`config.mk`:
```
export PLATFORM = asap7
export DESIGN_NAME = div_seq_controller
export DESIGN_NICKNAME = d
export VERILOG_FILES = /design/src/rtl/div_pkg.sv /design/src/rtl/div_iter_counter.sv /design/src/rtl/div_seq_controller.sv
export SDC_FILE = /design/constraint.sdc
export NUM_CORES = 1
export LEC_CHECK = 0
export BUFFER_PORTS_ARGS = -buffer_cell BUFx2_ASAP7_75t_R
export CAP_MARGIN = 40
export CORE_AREA = 1 1 5.1 5.3
export CORNER = WC
export DETAILED_ROUTE_END_ITERATION = 7
export DIE_AREA = 0 0 6.1 6.3
export GPL_TIMING_DRIVEN = 1
export PLACE_DENSITY = 0.73
export SKIP_CTS_REPAIR_TIMING = 1
export SLEW_MARGIN = 30
export SYNTH_ARGS = -nofsm -noshare
export SYNTH_HDL_FRONTEND = slang
export SYNTH_SLANG_ARGS = --single-unit
```
`constraint.sdc`:
```
# times in ps, capacitances in fF
create_clock -name clk -period 1030 [get_ports clk]
set_clock_uncertainty 20 [all_clocks]
set_input_delay 154.5 -clock clk [delete_from_list [all_inputs] [get_ports clk]]
set_output_delay 154.5 -clock clk [all_outputs]
set_load 5 [all_outputs]
```
`src/rtl/div_pkg.sv`:
```
// rtl/div_pkg.sv - shared state encoding and datapath mux selects for the divider controller
package div_pkg;

    typedef enum logic [2:0] {
        IDLE = 3'b000,
        LOAD = 3'b001,
        SUB  = 3'b010,
        RST  = 3'b011,
        SHF  = 3'b100,
        DONE = 3'b101
    } div_state_e;

    localparam logic [1:0] SEL_HOLD  = 2'b00;
    localparam logic [1:0] SEL_ALU   = 2'b01;
    localparam logic [1:0] SEL_LOAD  = 2'b10;
    localparam logic [1:0] SEL_SHIFT = 2'b11;

endpackage

```
`src/rtl/div_iter_counter.sv`:
```
// rtl/div_iter_counter.sv - iteration counter for the divider; saturates at WIDTH-1
module div_iter_counter #(
    parameter int WIDTH = 8
) (
    input  logic clk,
    input  logic reset,
    input  logic clear,
    input  logic inc,
    output logic last
);

    localparam int CW = $clog2(WIDTH);

    logic [CW-1:0] cnt_q, cnt_d;

    assign last = (cnt_q == CW'(WIDTH - 1));

    // clear wins over inc; the last check keeps the count from ever wrapping
    always_comb begin
        cnt_d = cnt_q;
        if (clear) begin
            cnt_d = '0;
        end else if (inc && !last) begin
            cnt_d = cnt_q + CW'(1);
        end
    end

    always_ff @(posedge clk or posedge reset) begin
        if (reset) begin
            cnt_q <= '0;
        end else begin
            cnt_q <= cnt_d;
        end
    end

endmodule

```
`src/rtl/div_seq_controller.sv`:
```
// rtl/div_seq_controller.sv - Moore sequencer for the restoring divider datapath
// DIVCTL_DBZ_EN adds dbz input and dbz_err output for divide-by-zero early exit.
module div_seq_controller
    import div_pkg::*;
#(
    parameter int WIDTH = 8
) (
    input  logic       clk,
    input  logic       reset,
    input  logic       start,
    input  logic       sign,
`ifdef DIVCTL_DBZ_EN
    input  logic       dbz,
    output logic       dbz_err,
`endif
    output logic       load,
    output logic       add,
    output logic       shift,
    output logic       inbit,
    output logic [1:0] sel,
    output logic       valid,
    output logic       busy
);

    div_state_e state_q, state_d;
    logic       last;
    logic       cnt_clear;
    logic       cnt_inc;

    assign cnt_clear = start || (state_q == LOAD);
    assign cnt_inc   = !start && ((state_q == RST) || (state_q == SHF));

    div_iter_counter #(
        .WIDTH (WIDTH)
    ) u_iter_counter (
        .clk   (clk),
        .reset (reset),
        .clear (cnt_clear),
        .inc   (cnt_inc),
        .last  (last)
    );

`ifdef DIVCTL_DBZ_EN
    logic dbz_q, dbz_d;

    assign dbz_d   = (state_q == LOAD) ? dbz : dbz_q;
    assign dbz_err = (state_q == DONE) && dbz_q;

    always_ff @(posedge clk or posedge reset) begin
        if (reset) begin
            dbz_q <= 1'b0;
        end else begin
            dbz_q <= dbz_d;
        end
    end
`endif

    always_ff @(posedge clk or posedge reset) begin
        if (reset) begin
            state_q <= IDLE;
        end else begin
            state_q <= state_d;
        end
    end

    always_comb begin
        state_d = IDLE;
        case (state_q)
            IDLE:    state_d = start ? LOAD : IDLE;
`ifdef DIVCTL_DBZ_EN
            LOAD:    state_d = dbz ? DONE : SUB;
`else
            LOAD:    state_d = SUB;
`endif
            SUB:     state_d = sign ? RST : SHF;
            RST,
            SHF:     state_d = last ? DONE : SUB;
            DONE:    state_d = IDLE;
            default: state_d = IDLE;
        endcase
        // a new start aborts whatever is running, including a pending DONE
        if (start) begin
            state_d = LOAD;
        end
    end

    always_comb begin
        load  = 1'b0;
        add   = 1'b0;
        shift = 1'b0;
        inbit = 1'b0;
        sel   = SEL_HOLD;
        valid = 1'b0;
        busy  = 1'b0;
        case (state_q)
            LOAD: begin
                load = 1'b1;
                sel  = SEL_LOAD;
                busy = 1'b1;
            end
            SUB: begin
                sel  = SEL_ALU;
                busy = 1'b1;
            end
            RST: begin
                sel   = SEL_ALU;
                add   = 1'b1;
                shift = 1'b1;
                busy  = 1'b1;
            end
            SHF: begin
                sel   = SEL_SHIFT;
                shift = 1'b1;
                inbit = 1'b1;
                busy  = 1'b1;
            end
            DONE:    valid = 1'b1;
            default: ;
        endcase
    end

endmodule

```
==> results of run 1 <==
-- layer usage --
metal	vias to the layer above	GRT usage	share of wire
M1	203	-	-
M2	287	0.08480	0.35
M3	29	0.07974	0.50
M4	10	0.02064	0.073
M5	0	0.03373	0.065
M6	0	0	0
M7	-	0	0
-- flip-flops by register name, indices dropped and copies added (netlist names) --
signal / flops
u_iter_counter.cnt_q: 3
state_q: 3
-- stage by stage --
stage                     total power [W]  cell area (um^2)  worst slack (ps)  hold WS (ps)  std cells
final                          0.00001458             8.748             480.2         92.11         99
after floorplan               0.000009516             7.348             561.9         84.43         59
after detailed placement       0.00001044             8.529             542.8         92.54         96
after CTS                      0.00001465             8.748             481.5         92.58         99
after global routing           0.00001523             8.748             470.1         93.84         99
after global placement         0.00001043             8.529             540.8         92.34         96
-- kinds of logic after synthesis --
kind of cell | count (synthesis)
other | 1
xor gates and xnor gates | 1
and+or+nand+nor | 24
DFF | 6
buffers and inverters | 13
AOI/OAI and AO/OA | 9
-- path summary, 6_finish.rpt --
| check | start | to | slack, ps | depth (start not counted) |
|---|---|---|---|---|
| max in group asynchronous | reset | u_iter_counter.cnt_q[0] | 869 | 2 |
| setup reg to reg | state_q[0] | u_iter_counter.cnt_q[1] | 650 | 4 |
| setup / recovery | state_q[2] | sel[1] | 480 | 5 |
| hold / removal | u_iter_counter.cnt_q[2] | u_iter_counter.cnt_q[2] | 92 | 1 |
| min in group asynchronous | reset | state_q[1] | 97 | 2 |
| hold reg to reg | u_iter_counter.cnt_q[2] | u_iter_counter.cnt_q[2] | 92 | 1 |
-- worst max-delay path: cells and delay by family, from the launching register on --
| family | cells | cell delay (ps) |
|---|---|---|
| buffers and inverters | 3 | 99 |
| flip-flops | 1 | 138 |
| AND/OR/NAND/NOR | 2 | 83 |
-- layout make-up --
class	instances	area, um^2	share of cell area
tap	30	0.8748	0.1000
clock buffer	3	0.2187	0.02500
inverter	9	0.4957	0.05667
tie	6	0.2624	0.03000
timing repair buffer	11	0.8019	0.09167
sequential	6	2.274	0.2600
multi-input combinational	34	3.820	0.4367
-- synth_stat cells --
cell / count / area, um^2
NOR2x1: 5 / 0.4374
BUFx12f: 1 / 0.2624
NAND2x2: 1 / 0.1458
AND3x1: 5 / 0.4374
OAI21x1: 1 / 0.1166
XNOR2x2: 1 / 0.1604
NAND2x1: 3 / 0.2624
AO33x2: 1 / 0.1458
OA211x2: 1 / 0.1166
AND2x2: 1 / 0.08748
AOI21x1: 2 / 0.2333
INVx3: 1 / 0.07290
INVx4: 1 / 0.08748
INVx1: 5 / 0.2187
OR3x1: 1 / 0.08748
AND3x4: 1 / 0.2041
INVx2: 2 / 0.1166
AO32x1: 2 / 0.2333
AO21x1: 1 / 0.08748
AND2x4: 1 / 0.1458
DFFASRHQNx1: 6 / 2.274
TIEHIx1: 1 / 0.04374
BUFx3: 1 / 0.08748
OR2x4: 1 / 0.1166
OR2x6: 1 / 0.1750
OR2x2: 1 / 0.08748
BUFx2: 2 / 0.1458
NOR3x1: 1 / 0.1604
AND4x2: 2 / 0.2333
AO221x1: 1 / 0.1458
-- power groups by stage --
stage / sequential, W / clock (W) / combinational [W]
final: 0.00000448 / 0.00000419 / 0.00000591
after global routing: 0.00000450 / 0.00000461 / 0.00000611
after CTS: 0.00000446 / 0.00000427 / 0.00000592
after detailed placement: 0.00000454 / 0 / 0.00000590
after global placement: 0.00000455 / 0 / 0.00000588
after floorplan: 0.00000441 / 0 / 0.00000510
==> summary.txt, run 1 <==
Run status
  • Outcome: completed

Placement
  • Detail Placement HPWL: between 100 and 150 um
  • I/O Buffers: 11
  • Gpl congestion: approximately 0.48

Pwr
  • Switching power: 0.000005788 W
  • Leak Pwr: 91.63 nW
  • Clock power share: 0.287
  • VDD IR max: approximately 0.30 mV
  • Int Pwr: slightly below 0.000009 W
  • Sw frac: 0.3969
  • Gate power share: 0.405
  • Power density cells: 1667 nW/um^2
  • Sequential cell fraction of total power: 0.307

STA
  • Fin. max-slew vios: 0
  • Final Cycle Share: 0.5338
  • Post-route setup TNS: 0 ps
  • RSZ-0062 raised after global routing: no
  • Hold Violations, Final: 0
  • Worst Max-Slew Pin Slew: around 130 ps
  • Setup Viol. Count Final: 0
  • Worst slew margin: 0.5890
  • Crit path time final: roughly 550 ps
  • FMAX: approximately 1800 MHz

Route
  • WL final: about 120 um
  • DRT iter0 DRCs: 4
  • Vias per std cell: 5.343
  • Pre-antenna DRT Iters: 3
  • Total number of vias: 529
  • M3 WL post-DR: between 60 and 70 um
  • M4 wire length: ~9 um
  • Antenna viol nets, final: 0
  • Routed WL per cell: about 1.3 um
  • DR DRC count: 0
  • WL M2: ~43 um

Floorplan
  • Core Area: about 16 um^2
  • Initial Util: 0.4347
  • Die width: 6.100 um
  • Row cnt: 15
  • Die height: between 6 and 7 um
  • I/O Pins: 12
  • Die Area: slightly below 40 um^2

Synth
  • Largest family of logic cells by synthesized area: simple AND/OR/NAND/NOR gates
  • Seq cells post-synth: 6
  • Simple-Gate Fraction of Synth Area: 0.3620
  • Post-synthesis adder-cell area fraction: 0
  • Library cells used by synthesis: 30
  • Area share of xor/xnor cells in the synthesized design: 0.02249
  • Synth Warn #: 1
  • Seq/Total Area, Yosys: 0.3190
  • Mapped cell area: 7.130 um^2
  • Mapped Cells: 54
  • Mean cell area of the mapped netlist: roughly 0.13 um^2
  • Compound-gate portion of the synthesized area: 0.1513

Finish
  • Ant. Diodes: 0
  • Most frequent cells in the layout: BUFx2, DFFASRHQNx1, TIEHIx1
  • Share of cells above drive strength 1: 0.4348
  • Nets@finish: between 70 and 80
  • Fillers: about 100
  • Fin util: 0.5333
  • Area growth, synth to finish: 22.69%
  • Most common cell after layout, fill and taps aside: BUFx2

Critical path
  • CP arrival: between 300 and 400 ps
  • Crit-path cells: INVx3 -> NAND2x2 -> INVx4 -> OR2x4 -> BUFx2
  • CP Capture Type: output port
  • Critical-path maximum fanout: 9
  • Slowest cell on the critical path: DFFASRHQNx1
  • Worst endpoint required time: between 800 and 900 ps
  • Crit-path max cell delay: roughly 140 ps
  • CP startpoint kind: flop
  • Crit path kind: flop to output port

GRT
  • Global-route wire length before repair: 206 um
  • Largest net degree at the start of global routing: 10
  • Gr ovfl total: 0
  • Vias in the first global route: 477
  • GR Util All Layers: 0.04413

Clock network
  • CTS root buffer: BUFx2
  • Buffer depth of the longest clock path: 2
  • H-tree depth: 1
  • Clk Latency, worst-skew pair: 53 ps
  • CTS tree: done
  • CTS clk-pin slew, worst paths: between 15 and 20 ps
  • Inserted Clock Buffers: 3
  • CTS Sinks: 6

Min path
  • Worst hold path class: flop to flop

Job
  • Max_cap viols: 0
(Power assumes the default switching activity.)
==> inputs of run 2 (changes only) <==
--- a/config.mk
+++ b/config.mk
@@ -5,6 +5,7 @@
 export SDC_FILE = /design/constraint.sdc
 export NUM_CORES = 1
 export LEC_CHECK = 0
+export ABC_AREA = 1
 export BUFFER_PORTS_ARGS = -buffer_cell BUFx2_ASAP7_75t_R
 export CAP_MARGIN = 40
 export CORE_AREA = 1 1 5.1 5.3
@@ -12,7 +13,7 @@
 export DETAILED_ROUTE_END_ITERATION = 7
 export DIE_AREA = 0 0 6.1 6.3
 export GPL_TIMING_DRIVEN = 1
-export PLACE_DENSITY = 0.73
+export PLACE_DENSITY = 0.79
 export SKIP_CTS_REPAIR_TIMING = 1
 export SLEW_MARGIN = 30
 export SYNTH_ARGS = -nofsm -noshare
==> constraint.sdc (replaced) <==
# times in ps, capacitances in fF
create_clock -name clk -period 470 [get_ports clk]
set_clock_uncertainty 20 [all_clocks]
set_input_delay 70.5 -clock clk [delete_from_list [all_inputs] [get_ports clk]]
set_output_delay 70.5 -clock clk [all_outputs]
set_load 5 [all_outputs]
==> run 2 against run 1 <==
- worst setup slack lost 470 ps
- sequential cell count is the same
- clock power grew 110%
- via count shrank 4.7%
- combinational power grew 140%
- hold slack lost 79 ps
- clock-buffer cell count is the same
- first-iteration DRC count grew to 3.5 times the previous value
- power grew 120%
==> summary.txt, run 2 <==
Floorplan
  • Die width: 6.100 um (unchanged)
  • Initial Util: 0.4631 (+0.02841)
  • Die height: 6.300 um (unchanged)
  • Die Area: 38.43 um^2 (unchanged)
  • I/O Pins: 12 (unchanged)
  • Core Area: 16.40 um^2 (unchanged)
  • Row cnt: 15 (unchanged)

STA
  • FMAX: 2195 MHz
  • Final Cycle Share: 0.9692
  • RSZ-0062 raised after global routing: no
  • Setup Viol. Count Final: 0 (unchanged)
  • Worst slew margin: 0.5908 (+0.001871)
  • Post-route setup TNS: 0 ps (unchanged)
  • Worst Max-Slew Pin Slew: 130.9 ps (-0.5984 ps)
  • Crit path time final: 455.5 ps
  • Fin. max-slew vios: 0 (unchanged)
  • Hold Violations, Final: 0 (unchanged)

Synth
  • Yosys top cell by area: DFFASRHQNx1
  • Post-synth top cells: INVx1, NAND2x1, AOI21x1, DFFASRHQNx1, NOR2x1
  • Async SR Flop Fraction: 1.000 (unchanged)
  • Top FF cell, synth: DFFASRHQNx1
  • Mapped cell area: 7.596 um^2 (+6.5%)
  • Seq/Total Area, Yosys: 0.2994 (-0.01959)
  • Mapped Cells: 55 (+1.9%)
  • Yosys top cell area share: 0.2994 (-0.01959)
  • Seq cells post-synth: 6 (unchanged)
  • Synth top area cells: DFFASRHQNx1, AOI21x1, NAND2x1, NOR2x1, OAI21x1
  • Mean cell area of the mapped netlist: 0.1381 um^2 (+4.6%)
  • Library cells used by synthesis: 19 (-37%)
  • Synth Warn #: 1 (unchanged)

Critical path
  • CP arrival: 365 ps (-10 ps)
  • Worst endpoint required time: 380 ps (-476 ps)
  • Crit path kind: flop to output port
  • CP startpoint kind: flop
  • Cell count of the worst reg-to-reg path: 5 (+1)
  • Worst setup path startpoint: state_q[2]
  • Critical-path maximum fanout: 6 (-3)
  • CP Capture Type: output port
  • Worst reg2reg startpoint: state_q[2]

Pwr
  • Leak Pwr: 97.22 nW (+6.1%)
  • Power density cells: 3188 nW/um^2 (+91%)
  • VDD IR max: 0.7582 mV (+150%)

Route
  • WL M2: 34 um (-21%)
  • Total number of vias: 504 (-4.7%)
  • WL final: 108 um (-13%)
  • DRT iter0 DRCs: 14 (+10)
  • Antenna viol nets, final: 0 (unchanged)
  • Vias per std cell: 4.755 (-11%)
  • DR DRC count: 0 (unchanged)
  • M4 wire length: 10 um (+11%)
  • Routed WL per cell: 1.019 um (-19%)
  • Pre-antenna DRT Iters: 2 (-1)
  • M3 WL post-DR: 57 um (-8.1%)

Clock network
  • H-tree depth: 1 (unchanged)
  • Inserted Clock Buffers: 3 (unchanged)
  • Clk Latency, worst-skew pair: 52 ps (about the same)
  • CTS root buffer: BUFx2
  • CTS tree: done
  • Buffer depth of the longest clock path: 2 (unchanged)
  • CTS clk-pin slew, worst paths: 17 ps (-2 ps)
  • CTS Sinks: 6 (unchanged)

GRT
  • Global-route wire length before repair: 189 um (-8.3%)
  • Gr ovfl total: 0 (unchanged)
  • GR Util All Layers: 0.03894 (-0.005196)
  • Vias in the first global route: 486 (+1.9%)
  • Largest net degree at the start of global routing: 7 (-3)

Finish
  • Most frequent cells in the layout: BUFx2, INVx1, NAND2x1
  • Ant. Diodes: 0 (unchanged)
  • Largest regs: state_q x3, u_iter_counter.cnt_q x3
  • Fin util: 0.6009 (+0.06756)
  • Area growth, synth to finish: 29.75%
  • Most common cell after layout, fill and taps aside: BUFx2
  • Share of cells above drive strength 1: 0.3816 (-0.05320)
  • Nets@finish: 82 (+9.3%)

Run status
  • Outcome: completed

Min path
  • Worst hold path class: input pin to async pin

Job
  • Max_cap viols: 0 (unchanged)

Placement
  • Gpl congestion: 0.4682 (-2.4%)
  • I/O Buffers: 11 (unchanged)
  • Detail Placement HPWL: 99.80 um (-1.7%)
run 2: through the flow:
step,cell area [um^2],cells,power [W],setup WS (ps),hold WS (ps)
global route,9.856,106,0.00003253,1.513,13.54
global placement,9.346,101,0.00002192,69.30,68.26
floorplan,7.815,60,0.00001959,64.26,39.44
finish,9.856,106,0.00003142,14.48,12.99
CTS,9.564,104,0.00003080,7.481,13.23
detailed placement,9.346,101,0.00002200,65.90,68.34
run 2: layout make-up:
class	instances	area, um^2
clock buffers	3	0.2187
fillers	89	6.546
inverters	9	0.4811
multi-input cells	37	4.505
flip-flops and latches	6	2.274
well taps	30	0.8748
tie cells	6	0.2624
repair buffers	15	1.239
run 2: cell families (layout without fill, tap and decap cells):
group,Yosys count,count (layout),synth area share
and+or+nand+nor,26,26,0.4184
buffers and inverters,11,27,0.1017
AOI/OAI and AO/OA,10,10,0.1536
DFF,6,6,0.2994
other,1,6,0.005758
xor gates and xnor gates,1,1,0.02111
run 2: worst max-delay path, cell delays in order, from the launching register on:
cell         delay, ps
DFFASRHQNx1        140
INVx5               46
NAND3x2             34
NAND2x2             39
BUFx2               51
run 2: where the power goes:
part	switching, W	internal (W)	leakage [nW]
Sequential	0.000000536	0.00000814	12.0
Clock	0.00000379	0.00000502	2.83
Combinational	0.00000886	0.00000497	82.4
run 2: worst paths after layout:
kind | end | slack (ps)
worst max-delay path | shift | 14
worst min-delay path | u_iter_counter.cnt_q[0] | 13
worst max register to register | u_iter_counter.cnt_q[0] | 108
worst min register to register | u_iter_counter.cnt_q[2] | 68
max in group asynchronous | u_iter_counter.cnt_q[2] | 396
min in group clk | state_q[2] | 20
run 2: layer usage:
layer  share of wire  vias to the layer above  global-route usage
M5             0.056                        0             0.02503
M6                 0                        0                   0
M3              0.53                       25             0.07730
M7                 0                        -                   0
M2              0.31                      265             0.07557
M4             0.093                       10             0.01261
M1                 -                      204                   -
